## config.mk

```make
export PLATFORM = ihp-sg13g2
export DESIGN_NAME = snax_csr_initiator
export DESIGN_NICKNAME = d
export VERILOG_FILES = /design/src/rtl/snax_csr_initiator.sv
export SDC_FILE = /design/constraint.sdc
export NUM_CORES = 1
export LEC_CHECK = 0
export BUFFER_PORTS_ARGS = -buffer_cell sg13g2_buf_2
export CORE_MARGIN = 20
export CORE_UTILIZATION = 40
export CTS_CLUSTER_SIZE = 7
export DETAILED_ROUTE_END_ITERATION = 8
export GPL_ROUTABILITY_DRIVEN = 0
export GPL_TIMING_DRIVEN = 1
export PLACE_DENSITY = 0.75
export SETUP_SLACK_MARGIN = 0.02
export SYNTH_ARGS = -nofsm -noshare
export SYNTH_HDL_FRONTEND = slang
export SYNTH_SLANG_ARGS = --single-unit
export TNS_END_PERCENT = 5
```

## constraint.sdc

```tcl
create_clock -name clk_i -period 2.6 [get_ports clk_i]
set_input_delay 0.26 -clock clk_i [delete_from_list [all_inputs] [get_ports clk_i]]
set_output_delay 0.26 -clock clk_i [all_outputs]
set_load 0.01 [all_outputs]
```

## src/rtl/snax_csr_initiator.sv

```systemverilog
// ============================================================================
// Module   : snax_csr_initiator
// Function : Turns write/read/poll commands into CSR requests and reports
//            read data or poll outcome on a result channel.
// Revision : 1.0 - initial release
// ============================================================================
`default_nettype none

module snax_csr_initiator #(
    parameter int RegDataWidth = 32,
    parameter int RegAddrWidth = 32,
    parameter int TimeoutWidth = 16
) (
    input  logic                    clk_i,
    input  logic                    rst_ni,
    input  logic                    cmd_valid_i,
    output logic                    cmd_ready_o,
    input  logic [1:0]              cmd_op_i,
    input  logic [RegAddrWidth-1:0] cmd_addr_i,
    input  logic [RegDataWidth-1:0] cmd_data_i,
    input  logic [RegDataWidth-1:0] cmd_mask_i,
    input  logic [TimeoutWidth-1:0] cmd_timeout_i,
    output logic                    res_valid_o,
    input  logic                    res_ready_i,
    output logic [RegDataWidth-1:0] res_data_o,
    output logic                    res_err_o,
    output logic [RegAddrWidth-1:0] snax_req_addr_o,
    output logic [RegDataWidth-1:0] snax_req_data_o,
    output logic                    snax_req_write_o,
    output logic                    snax_req_valid_o,
    input  logic                    snax_req_ready_i,
    input  logic                    snax_rsp_valid_i,
    output logic                    snax_rsp_ready_o,
    input  logic [RegDataWidth-1:0] snax_rsp_data_i,
    output logic                    busy_o
);

    localparam logic [1:0] c_OP_WRITE   = 2'd0;
    localparam logic [1:0] c_OP_READ    = 2'd1;
    localparam logic [1:0] c_OP_POLL    = 2'd2;

    typedef enum logic [1:0] {
        S_IDLE     = 2'd0,
        S_REQ      = 2'd1,
        S_WAIT_RSP = 2'd2,
        S_RESULT   = 2'd3
    } state_t;

    state_t                  r_state;
    state_t                  w_state_nxt;
    logic                    r_ready_en;
    logic [1:0]              r_op;
    logic [RegAddrWidth-1:0] r_addr;
    logic [RegDataWidth-1:0] r_cmd_data;
    logic [RegDataWidth-1:0] r_mask;
    logic [TimeoutWidth-1:0] r_timeout;
    logic [TimeoutWidth-1:0] r_cnt;
    logic [RegDataWidth-1:0] r_res_data;
    logic                    r_res_err;

    logic w_accept;
    logic w_rsp_hs;
    logic w_match;
    logic w_retry;

    // Holds cmd_ready_o low while in reset and releases it on the first edge.
    always_ff @(posedge clk_i or negedge rst_ni) begin
        if (!rst_ni) begin
            r_state    <= S_IDLE;
            r_ready_en <= 1'b0;
        end else begin
            r_state    <= w_state_nxt;
            r_ready_en <= 1'b1;
        end
    end

    assign w_match = ((snax_rsp_data_i & r_mask) == (r_cmp_data() & r_mask));

    function automatic logic [RegDataWidth-1:0] r_cmp_data();
        return r_cmd_data;
    endfunction

    always_comb begin
        w_state_nxt = r_state;
        w_accept    = 1'b0;
        w_rsp_hs    = 1'b0;
        w_retry     = 1'b0;
        case (r_state)
            S_IDLE: begin
                if (cmd_valid_i && r_ready_en) begin
                    w_accept    = 1'b1;
                    w_state_nxt = (cmd_op_i == 2'd3) ? S_RESULT : S_REQ;
                end
            end
            S_REQ: begin
                if (snax_req_ready_i) begin
                    w_state_nxt = (r_op == c_OP_WRITE) ? S_IDLE : S_WAIT_RSP;
                end
            end
            S_WAIT_RSP: begin
                if (snax_rsp_valid_i) begin
                    w_rsp_hs = 1'b1;
                    if (r_op == c_OP_POLL && !w_match && (r_cnt < r_timeout)) begin
                        w_retry     = 1'b1;
                        w_state_nxt = S_REQ;
                    end else begin
                        w_state_nxt = S_RESULT;
                    end
                end
            end
            S_RESULT: begin
                if (res_ready_i) begin
                    w_state_nxt = S_IDLE;
                end
            end
            default: w_state_nxt = S_IDLE;
        endcase
    end

    always_ff @(posedge clk_i or negedge rst_ni) begin
        if (!rst_ni) begin
            r_op       <= c_OP_WRITE;
            r_addr     <= '0;
            r_cmd_data <= '0;
            r_mask     <= '0;
            r_timeout  <= '0;
            r_cnt      <= '0;
            r_res_data <= '0;
            r_res_err  <= 1'b0;
        end else begin
            if (w_accept) begin
                r_op       <= cmd_op_i;
                r_addr     <= cmd_addr_i;
                r_cmd_data <= cmd_data_i;
                r_mask     <= cmd_mask_i;
                r_timeout  <= cmd_timeout_i;
                r_cnt      <= '0;
                if (cmd_op_i == 2'd3) begin
                    r_res_data <= '0;
                    r_res_err  <= 1'b1;
                end
            end
            if (w_rsp_hs) begin
                r_res_data <= snax_rsp_data_i;
                // A read always succeeds; a poll fails only when attempts run out.
                r_res_err  <= (r_op == c_OP_POLL) && !w_match;
                if (w_retry) begin
                    r_cnt <= r_cnt + 1'b1;
                end
            end
        end
    end

    assign cmd_ready_o      = r_ready_en && (r_state == S_IDLE);
    assign busy_o           = (r_state != S_IDLE);
    assign snax_req_valid_o = (r_state == S_REQ);
    assign snax_req_addr_o  = r_addr;
    assign snax_req_write_o = (r_op == c_OP_WRITE) && (r_state == S_REQ);
    assign snax_req_data_o  = (r_op == c_OP_WRITE) ? r_cmd_data : '0;
    assign snax_rsp_ready_o = (r_state == S_WAIT_RSP);
    assign res_valid_o      = (r_state == S_RESULT);
    assign res_data_o       = r_res_data;
    assign res_err_o        = r_res_err;

    logic w_unused;
    assign w_unused = (c_OP_READ == 2'd1);

endmodule

`default_nettype wire

```

==> results of run 1 <==
==> path summary, 6_finish.rpt <==
| check | start | end | cells past startpoint |
|---|---|---|---|
| setup reg to reg | r_cnt[10] | r_cnt[10] | 9 |
| min in group asynchronous | rst_ni | r_cmd_data[7] | 1 |
| hold reg to reg | res_err_o | res_err_o | 2 |
| hold / removal | cmd_timeout_i[11] | r_timeout[11] | 3 |
| setup / recovery | r_op[1] | snax_req_data_o[10] | 6 |
| max in group asynchronous | rst_ni | snax_req_addr_o[7] | 5 |
==> cells in the final DEF (no fill, tap or decap), drive strengths merged <==
| master | Yosys | final |
|---|---|---|
| xor2 | 33 | 33 |
| a221oi | 3 | 3 |
| nand3b | 2 | 2 |
| nand2b | 11 | 11 |
| nor2b | 14 | 14 |
| nand4 | 13 | 13 |
| tiehi | 1 | 1 |
| o21ai | 10 | 10 |
| xnor2 | 1 | 1 |
| a22oi | 53 | 53 |
| buf | 33 | 370 |
| nor4 | 6 | 6 |
| nor2 | 28 | 28 |
| dfrbpq | 166 | 166 |
| nand3 | 12 | 12 |
| mux4 | 1 | 1 |
| nand2 | 12 | 12 |
| mux2 | 125 | 125 |
| and2 | 40 | 40 |
| a21o | 2 | 2 |
| nor3 | 2 | 2 |
| and4 | 3 | 3 |
| inv | 53 | 59 |
| or3 | 1 | 1 |
| or2 | 5 | 5 |
| a21oi | 6 | 6 |
==> layer usage <==
layer	vias up	global-route usage	wire, µm
Metal1	3025	-	-
Metal2	2625	0.186	15300
Metal3	77	0.151	16600
Metal4	0	0	555
Metal5	-	0	0
==> sequential cells by signal (all words and copies together), names as in the netlist <==
register / cells
r_cmd_data: 32
r_mask: 32
res_data_o: 32
snax_req_addr_o: 32
r_cnt: 16
r_timeout: 16
r_op: 2
r_state: 2
r_ready_en: 1
res_err_o: 1
==> final cells by class <==
type | instances | area (µm²)
tie | 1 | 7.26
timing repair buffer | 321 | 2800
clock buffer | 49 | 1500
multi-input combinational | 383 | 5000
sequential | 166 | 8130
inverter | 53 | 288
clock inverter | 6 | 32.7
fill | 1799 | 15900
==> metrics by stage <==
stage               hold WS, ps   util  power [mW]
global placement            273  0.483        8.29
finish                     57.7  0.528        11.0
CTS                        30.8  0.528        11.0
global route               32.9  0.528        11.5
floorplan                   287      -        7.16
detailed placement          280  0.483        8.35
==> tightest hold or removal path: cells and delay by family <==
kind                   cells  cell delay, ps
buffers and inverters      1              60
AOI/OAI and AO/OA          1              40
and+or+nand+nor            1              30
==> report_power, final <==
part / internal (mW) / total, mW / switching [mW]
Clock: 1.83 / 2.67 / 0.837
Combinational: 1.41 / 2.67 / 1.27
Sequential: 5.12 / 5.65 / 0.530
Total: 8.35 / 11.0 / 2.63
==> cell families (layout without fill, tap and decap cells) <==
| logic type | count (synthesis) | after routing | synth area share |
|---|---|---|---|
| DFF | 166 | 166 | 0.591 |
| other | 1 | 1 | 0.000528 |
| and+or+nand+nor | 149 | 149 | 0.102 |
| AOI/OAI and AO/OA | 74 | 74 | 0.0574 |
| muxes | 126 | 126 | 0.168 |
| xor gates and xnor gates | 34 | 34 | 0.0359 |
| buffers and inverters | 86 | 429 | 0.0454 |
==> flow_metrics.env, run 1 <==
export IMPL_finalCritPeriodShare=0.718
export IMPL_critPathMaxFanout=8
export IMPL_finalHoldViolCount=0
export IMPL_htree_num_levels=5
export IMPL_fin_cells=979
export IMPL_synth_common_cells="dfrbpq_1, mux2_1, a22oi_1, inv_1, and2_1"
export IMPL_netlist_instances=636
export IMPL_track_usage=0.0834
export IMPL_drive_gt1_frac=0.324
export IMPL_stdcell_area_um2=17800
export IMPL_wirelength_mm=32.4
export IMPL_synth_main_ff_cell="dfrbpq_1"
export IMPL_ctsRootBufferMaster="buf_8"
export IMPL_syn_to_final_growth_pct=29.1
export IMPL_setup_viol=0
export IMPL_crit_top_cell="buf_1"
export IMPL_fmax_ghz=0.535
export IMPL_cts_buffer_depth=3
export IMPL_vias=5727
export IMPL_drv_fanout=1
export IMPL_ir_worst_vdd_v=0.00960
export IMPL_cp_num_buf_inv=4
export IMPL_drcViolationCount=0
export IMPL_finalSetupTns_ps=0
export IMPL_drtIter0Drc=226
export IMPL_clock_skew_ps=9.09
export IMPL_yosysMostFrequentCell="dfrbpq_1"
export IMPL_seq_area_frac_synth=0.591
export IMPL_setup_slack_ps=733
export IMPL_nets=1127
export IMPL_ys_ff_latch=166
export IMPL_n_tap_cell=0
export IMPL_critical_path_top_delay_family="buffers and inverters"
export IMPL_crit_path_max_incr_delay_ps=260
export IMPL_slew_violations=0
export IMPL_die_w_um=225
export IMPL_port_buffers=254
export IMPL_synth_top_area_share=0.591
export IMPL_diodes=0
export IMPL_dieArea_um2=50800
export IMPL_syn_area_um2=13800
export IMPL_grt_pass1_wl_mm=47.7
export IMPL_yosys_area_top_type="dfrbpq_1"
export IMPL_post_route_min_period_ps=1870
export IMPL_powerDensity_nw_per_um2=619
export IMPL_dieHeight_um=225
export IMPL_grt_pass1_vias=6331
export IMPL_hold_path_class="primary input to register"
export IMPL_dp_cells=924
export IMPL_p_leak_nw=1130
export IMPL_rrSetupSlack_ps=810
export IMPL_tightestPinTransition_ps=408
export IMPL_cts_hold_buf=0
export IMPL_coreArea_um2=33600
export IMPL_cts_tree="done"
export IMPL_cts_setup_buffers=0
export IMPL_grt_max_degree=17
export IMPL_antenna_found_initial=0
export IMPL_max_cap_violations=0
export IMPL_worstPathArrival_ps=1610
export IMPL_path_class="register to output pin"
export IMPL_wl_per_cell_um=33.1
export IMPL_rows=48
export IMPL_via_per_inst=5.85
export IMPL_worst_setup_path_end_kind="output pin"
export IMPL_cts_buffers=49
export IMPL_cp_slowest_cell="nor2_1"
export IMPL_rsz0062_at_grt="false"
export IMPL_worstPathCellList="nor2_1 > buf_1 > buf_1 > buf_1 > and2_1 > buf_2"
export IMPL_dpl_instance_area_um2=16200
export IMPL_outcome="finished, violations left"
export IMPL_startpoint_type="register"
export IMPL_clkLatencyLatePin_ps=370
export IMPL_syn_nets=788
export IMPL_violations="fanout limit"
export IMPL_drtAntennaViolNets=0
export IMPL_syn_area_per_cell_um2=21.6
export IMPL_cp_required_ps=2340
export IMPL_drt_first_pass_iters=4
export IMPL_yosys_top_cells_area="dfrbpq_1, mux2_1, a22oi_1"
export IMPL_grt_ovfl_total=0
export IMPL_relSlewSlack=0.837
export IMPL_place_hpwl_mm=26.1
export IMPL_cts_resized_gates=0
export IMPL_io_pins=255
export IMPL_post_place_ws_ps=602
export IMPL_synth_distinct_cells=35
export IMPL_clock_sinks=166
export IMPL_cts_reportedPaths_clkPinSlew_ps=30
export IMPL_initial_core_util=0.409
export IMPL_synth_warnings=1
Note: power is estimated with default switching activity, not from simulation.
==> run 2, diff against run 1 <==
--- a/config.mk
+++ b/config.mk
@@ -5,6 +5,7 @@
 export SDC_FILE = /design/constraint.sdc
 export NUM_CORES = 1
 export LEC_CHECK = 0
+export ABC_AREA = 1
 export BUFFER_PORTS_ARGS = -buffer_cell sg13g2_buf_2
 export CORE_MARGIN = 20
 export CORE_UTILIZATION = 40
@@ -12,7 +13,7 @@
 export DETAILED_ROUTE_END_ITERATION = 8
 export GPL_ROUTABILITY_DRIVEN = 0
 export GPL_TIMING_DRIVEN = 1
-export PLACE_DENSITY = 0.75
+export PLACE_DENSITY = 0.78
 export SETUP_SLACK_MARGIN = 0.02
 export SYNTH_ARGS = -nofsm -noshare
 export SYNTH_HDL_FRONTEND = slang
==> constraint.sdc (replaced) <==
create_clock -name clk_i -period 1.5 [get_ports clk_i]
set_input_delay 0.15 -clock clk_i [delete_from_list [all_inputs] [get_ports clk_i]]
set_output_delay 0.15 -clock clk_i [all_outputs]
set_load 0.01 [all_outputs]
==> run 2 against run 1 <==
  * The flow finishes with violations (fanout limit, setup timing)
  * Clock power up 75%
  * Sequential power rose by 69%
  * Sequential share of layout area down 6.8 points
  * Power grew 76%
  * Critical path type is now register to register
  * Largest cell class unchanged
==> flow_metrics.env, run 2 <==
export IMPL_n_tap_cell=0
export IMPL_synth_distinct_cells=30
export IMPL_relSlewSlack=0.894
export IMPL_final_cell_mix="buf_2, dfrbpq_1, dlygate4sd3_1"
export IMPL_die_w_um=227
export IMPL_seq_area_frac_synth=0.581
export IMPL_syn_area_per_cell_um2=17.8
export IMPL_yosys_area_share_xor_xnor=0.0124
export IMPL_dp_cells=1106
export IMPL_setup_slack_ps=-56.0
export IMPL_finalHoldViolCount=0
export IMPL_rows=48
export IMPL_ir_worst_vdd_v=0.0141
export IMPL_syn_area_um2=14000
export IMPL_io_pins=255
export IMPL_clock_sinks=166
export IMPL_layout_commonest_cell="buf_2"
export IMPL_num_fill_cells=1594
export IMPL_wl_metal2_mm=22.2
export IMPL_synth_comb_area_leader="simple AND/OR/NAND/NOR gates"
export IMPL_dieHeight_um=227
export IMPL_reg2regPathDepth=13
export IMPL_power_mw=19.4
export IMPL_path_class="register to register"
export IMPL_via_per_inst=5.72
export IMPL_clkLatencyLatePin_ps=370
export IMPL_violations="fanout limit, setup timing"
export IMPL_synth_common_cells="dfrbpq_1, nand2_1, inv_1"
export IMPL_holdPathStages=2
export IMPL_drt_first_pass_iters=5
export IMPL_ys_ff_latch=166
export IMPL_slew_violations=0
export IMPL_port_buffers=254
export IMPL_utilization=0.617
export IMPL_worstPathArrival_ps=1800
export IMPL_wl_per_cell_um=30.9
export IMPL_synth_compound_area_frac=0.0614
export IMPL_yosysMostFrequentCell="dfrbpq_1"
export IMPL_track_usage=0.101
export IMPL_htree_num_levels=5
export IMPL_drive_gt1_frac=0.288
export IMPL_clock_skew_ps=6.98
export IMPL_initial_core_util=0.413
export IMPL_fin_cells=1309
export IMPL_ctsRootBufferMaster="buf_8"
export IMPL_antenna_found_initial=0
export IMPL_syn_nets=939
export IMPL_synth_main_ff_cell="dfrbpq_1"
export IMPL_finalCritPeriodShare=1.04
export IMPL_outcome="finished, violations left"
export IMPL_metal3_length_mm=16.1
export IMPL_startpoint_type="register"
export IMPL_yosys_top_cells_area="dfrbpq_1, mux2_1, nand2_1"
export IMPL_cts_buffer_depth=3
export IMPL_synth_warnings=1
export IMPL_yosys_area_share_simple=0.185
export IMPL_synthMuxAreaShare=0.105
export IMPL_diodes=0
export IMPL_tightestPinTransition_ps=265
export IMPL_wl_metal4_mm=2.14
export IMPL_drv_fanout=1
export IMPL_yosys_area_top_type="dfrbpq_1"
export IMPL_grt_pass1_wl_mm=58.1
export IMPL_place_hpwl_mm=27.9
export IMPL_critPathMaxFanout=6
export IMPL_wirelength_mm=40.5
export IMPL_vias=7484
export IMPL_fmax_ghz=0.643
export IMPL_cp_required_ps=1740
export IMPL_powerDensity_nw_per_um2=926
export IMPL_setup_viol=14
export IMPL_worst_setup_path_end_kind="register"
export IMPL_grt_max_degree=17
export IMPL_synth_top_area_share=0.581
export IMPL_hold_path_class="primary input to register"
export IMPL_grt_pass1_vias=7554
export IMPL_syn_to_final_growth_pct=49.3
export IMPL_p_leak_nw=1020
export IMPL_rsz0062_at_grt="true"
export IMPL_dieArea_um2=51600
export IMPL_drcViolationCount=0
export IMPL_cts_buffers=49
export IMPL_grt_ovfl_total=0
export IMPL_max_cap_violations=0
export IMPL_cts_reportedPaths_clkPinSlew_ps=30
export IMPL_drtIter0Drc=483
export IMPL_post_route_min_period_ps=1560
export IMPL_coreArea_um2=33900
export IMPL_cts_tree="done"
export IMPL_nets=1457
export IMPL_netlist_instances=787
export IMPL_drtAntennaViolNets=0
run 2: cell count changes in the layout (fill, tap and decap cells not counted), moves of 16 or more:
cell	before	now
and2_1	40	1
dlygate4sd3_1	0	145
buf_2	258	276
nand3_1	12	29
a22oi_1	53	9
nor2_1	28	46
inv_1	59	92
mux2_1	125	81
nand2_1	12	135
o21ai_1	10	71
xor2_1	33	11
nand2_2	0	16
nand2b_1	10	26
run 2: through the flow:
stage | setup TNS (ps) | hold WS [ps] | instance area (µm²) | worst slack (ps)
3_5_place_dp | -1090 | 289 | 16900 | -105
2_1_floorplan | 0 | 247 | 14000 | 172
3_3_place_gp | -589 | 287 | 16900 | -75.0
4_1_cts | -234 | 8.06 | 20800 | -42.1
5_1_grt | -1810 | 0.0969 | 20900 | -136
6_report | -363 | 14.0 | 20900 | -56.0
run 2: what timing repair did:
item | in CTS | in global routing
setup buffers | 1 | 2
resized for setup | 7 | 19
gates cloned | 0 | 0
pin swaps | 9 | 12
hold buffers | 145 | 0
setup endpoints to repair | 16 | 44
hold endpoints to repair | 145 | 0
run 2: final cells by class:
type / count / area, µm² / area share
multi-input cells: 498 / 5130 / 0.246
clock inverters: 6 / 32.7 / 0.00156
inverters: 92 / 533 / 0.0255
flip-flops and latches: 166 / 8140 / 0.389
repair buffers: 497 / 5550 / 0.266
tie cells: 1 / 7.26 / 0.000347
clock buffers: 49 / 1500 / 0.0720
run 2: logic make-up after synthesis:
group | Yosys count
AOI/OAI and AO/OA | 93
xor gates and xnor gates | 12
buffers and inverters | 122
DFF | 166
muxes | 81
other | 1
and+or+nand+nor | 312
run 2: power by group:
group	total [mW]	switching, mW	internal [mW]
logic	5.14	2.62	2.52
clock network	4.67	1.49	3.17
registers	9.55	0.775	8.77
total	19.4	4.89	14.5
run 2: critical path, stage by stage, from the launching register on:
cell      delay (ps)
dfrbpq_2         190
xor2_1           100
nand2_1           60
nand4_1          260
nor2_1           150
nand4_1          200
nand2_2           80
nor2_2            60
nand3_1           60
buf_8            100
nor2_2            50
nand2_2           40
nand2_2           40
nand2_1           30
run 2: worst paths after layout:
kind | startpoint | endpoint | slack [ps]
worst max-delay path | r_cmd_data[12] | r_cnt[12] | -60
worst min-delay path | cmd_mask_i[2] | r_mask[2] | 10
worst max register to register | r_cmd_data[12] | r_cnt[12] | -60
worst min register to register | res_data_o[16] | res_data_o[16] | 300
max in group asynchronous | rst_ni | r_timeout[3] | 910
min in group asynchronous | rst_ni | res_data_o[13] | 50
run 2: routing by layer:
| metal | vias up | global-route usage | share of wire |
|---|---|---|---|
| Metal5 | - | 0 | 0.0013 |
| Metal4 | 6 | 0.00813 | 0.053 |
| Metal3 | 278 | 0.143 | 0.40 |
| Metal2 | 3459 | 0.267 | 0.55 |
| Metal1 | 3741 | - | - |
==> run 3, diff against run 2 <==
--- a/config.mk
+++ b/config.mk
@@ -13,7 +13,7 @@
 export DETAILED_ROUTE_END_ITERATION = 8
 export GPL_ROUTABILITY_DRIVEN = 0
 export GPL_TIMING_DRIVEN = 1
-export PLACE_DENSITY = 0.78
+export PLACE_DENSITY = 0.7
 export SETUP_SLACK_MARGIN = 0.02
 export SYNTH_ARGS = -nofsm -noshare
 export SYNTH_HDL_FRONTEND = slang
==> run 3 against run 2 <==
  * The run still ends with fanout limit, setup timing unresolved
  * Global-route usage shrank 0.31 points
  * Power shrank 0.29%
  * Utilization grew 0.42 points
  * Sequential power is essentially flat
  * Final cell count grew 0.84%
  * Flip-flop and latch count is the same
  * Critical path depth shrank 1
  * Critical path type unchanged
==> flow_metrics.env, run 3 (same netlist as run 2, synthesis figures left out) <==
export IMPL_outcome="finished, violations left"
export IMPL_violations="fanout limit, setup timing"
export IMPL_setup_slack_ps=-0.934
export IMPL_rows=48
export IMPL_stdcell_area_um2=21000
export IMPL_diodes=0
export IMPL_antenna_found_initial=0
export IMPL_dp_cells=1106
export IMPL_n_tap_cell=0
export IMPL_relSlewSlack=0.816
export IMPL_drcViolationCount=0
export IMPL_fmax_ghz=0.666
export IMPL_regArea_um2=8140
export IMPL_wl_metal4_um=965
export IMPL_seqPwrFrac=0.493
export IMPL_slew_violations=0
export IMPL_post_route_min_period_ps=1500
export IMPL_syn_to_final_growth_pct=50.3
export IMPL_hold_path_end="r_state[0]"
export IMPL_path_class="register to register"
export IMPL_ctsRootBufferMaster="buf_8"
export IMPL_clock_skew_ps=7.58
export IMPL_finalHoldViolCount=0
export IMPL_drt_first_pass_iters=4
export IMPL_reg2regPathDepth=12
export IMPL_min_from="res_ready_i"
export IMPL_grt_pass1_wl_mm=56.7
export IMPL_utilization=0.621
export IMPL_final_cell_mix="buf_2, dfrbpq_1, dlygate4sd3_1"
export IMPL_htree_num_levels=5
export IMPL_port_buffers=254
export IMPL_critPathMaxFanout=4
export IMPL_cts_reportedPaths_clkPinSlew_ps=30
export IMPL_rsz0062_at_grt="true"
export IMPL_p_leak_nw=1000
export IMPL_multi_input_area_um2=5130
export IMPL_wl_per_cell_um=29.5
export IMPL_worstPathArrival_ps=1750
export IMPL_clock_sinks=166
export IMPL_reg2reg_from="r_cnt[2]"
export IMPL_holdPathStages=3
export IMPL_dieArea_um2=51600
export IMPL_clkLatencyLatePin_ps=370
export IMPL_nets=1468
export IMPL_cp_required_ps=1750
export IMPL_powerDensity_nw_per_um2=917
export IMPL_num_fill_cells=1624
export IMPL_die_w_um=227
export IMPL_grt_max_degree=17
export IMPL_drtAntennaViolNets=0
export IMPL_ir_worst_vdd_v=0.0119
export IMPL_dpl_instance_area_um2=16900
export IMPL_place_hpwl_mm=27.6
export IMPL_initial_core_util=0.413
export IMPL_power_switching_mw=4.78
export IMPL_p_clk_frac=0.241
export IMPL_via_per_inst=5.54
export IMPL_grt_ovfl_total=0
export IMPL_wl_metal2_mm=21.4
export IMPL_vias=7311
export IMPL_max_cap_violations=0
export IMPL_coreArea_um2=33900
export IMPL_hold_path_class="primary input to register"
export IMPL_p_sw_frac=0.248
export IMPL_cts_buffers=49
export IMPL_layout_commonest_cell="buf_2"
export IMPL_drv_fanout=1
export IMPL_grt_pass1_vias=7688
export IMPL_worst_setup_path_end_kind="register"
export IMPL_finalCritPeriodShare=1.00
export IMPL_metal3_length_mm=16.5
export IMPL_dieHeight_um=227
export IMPL_drive_gt1_frac=0.288
export IMPL_cts_buffer_depth=3
export IMPL_startpoint_type="register"
export IMPL_cts_tree="done"
export IMPL_whs_ps=28.8
export IMPL_setup_viol=1
export IMPL_rrSetupSlack_ps=-0.9
export IMPL_intPower_mw=14.5
export IMPL_io_pins=255
export IMPL_fin_cells=1320
export IMPL_tightestPinTransition_ps=462
export IMPL_comb_power_share=0.265
export IMPL_track_usage=0.0977
export IMPL_drtIter0Drc=316
export IMPL_r2r_end="r_cnt[12]"
export IMPL_wirelength_mm=38.9
==> run 3: changes by cell type in the layout (fill, tap and decap cells not counted), sizes merged <==
cell and delta:
dlygate4sd3 +1, buf +10
==> run 3: how the worst max path moves through the flow <==
| stage | from | endpoint |
|---|---|---|
| floorplan | r_cnt[0] | r_cnt[13] |
| global placement | snax_rsp_data_i[14] | r_cnt[12] |
| detailed placement | snax_rsp_data_i[14] | r_cnt[12] |
| CTS | r_cmd_data[11] | r_cnt[7] |
| global route | r_cmd_data[2] | r_cnt[10] |
| finish | r_cnt[2] | r_cnt[12] |
==> run 3: timing repair <==
| item | CTS | global route |
|---|---|---|
| hold buffers | 146 | 0 |
| gates resized for setup | 8 | 22 |
| setup endpoints to repair | 25 | 43 |
| pin swaps | 9 | 19 |
| setup buffers | 2 | 11 |
| gates cloned | 0 | 0 |
| hold endpoints to repair | 146 | 0 |
==> run 3: layout make-up <==
cell class / count / area share
inverters: 92 / 0.0256
clock buffers: 49 / 0.0715
repair buffers: 508 / 0.270
tie cells: 1 / 0.000345
multi-input cells: 498 / 0.244
flip-flops and latches: 166 / 0.387
clock inverters: 6 / 0.00155
==> run 3: through the flow <==
stage	TNS, ps	setup WS, ps	power, mW
floorplan	0	172	11.9
global placement	-145	-36.4	14.1
detailed placement	-298	-44.2	14.2
CTS	-33.7	-10.6	19.1
global route	-1120	-92.5	20.2
finish	-0.934	-0.934	19.3
==> run 3: routing by layer <==
layer / vias to the layer above / GRT usage / part of all wire
Metal1: 3755 / - / -
Metal3: 154 / 0.148 / 0.43
Metal2: 3402 / 0.253 / 0.55
Metal4: 0 / 0.00111 / 0.025
Metal5: - / 0 / 0
==> run 3: worst max-delay path, cell delays in order (launching register included) <==
cell	delay [ps]
dfrbpq_2	200
buf_8	80
nand2_2	60
nor3_2	130
nand2_2	90
buf_1	110
inv_1	60
nand3_1	80
nor3_1	170
nand3_1	130
nor2_2	130
nand3_1	90
nand2_1	60
==> run 3: power groups by stage <==
stage	clock [mW]	combinational (mW)	sequential, mW
6_report	4.66	5.11	9.52
3_5_place_dp	0	4.68	9.52
2_1_floorplan	0	2.44	9.51
5_1_grt	4.90	5.59	9.68
3_3_place_gp	0	4.62	9.46
4_1_cts	4.68	4.97	9.48
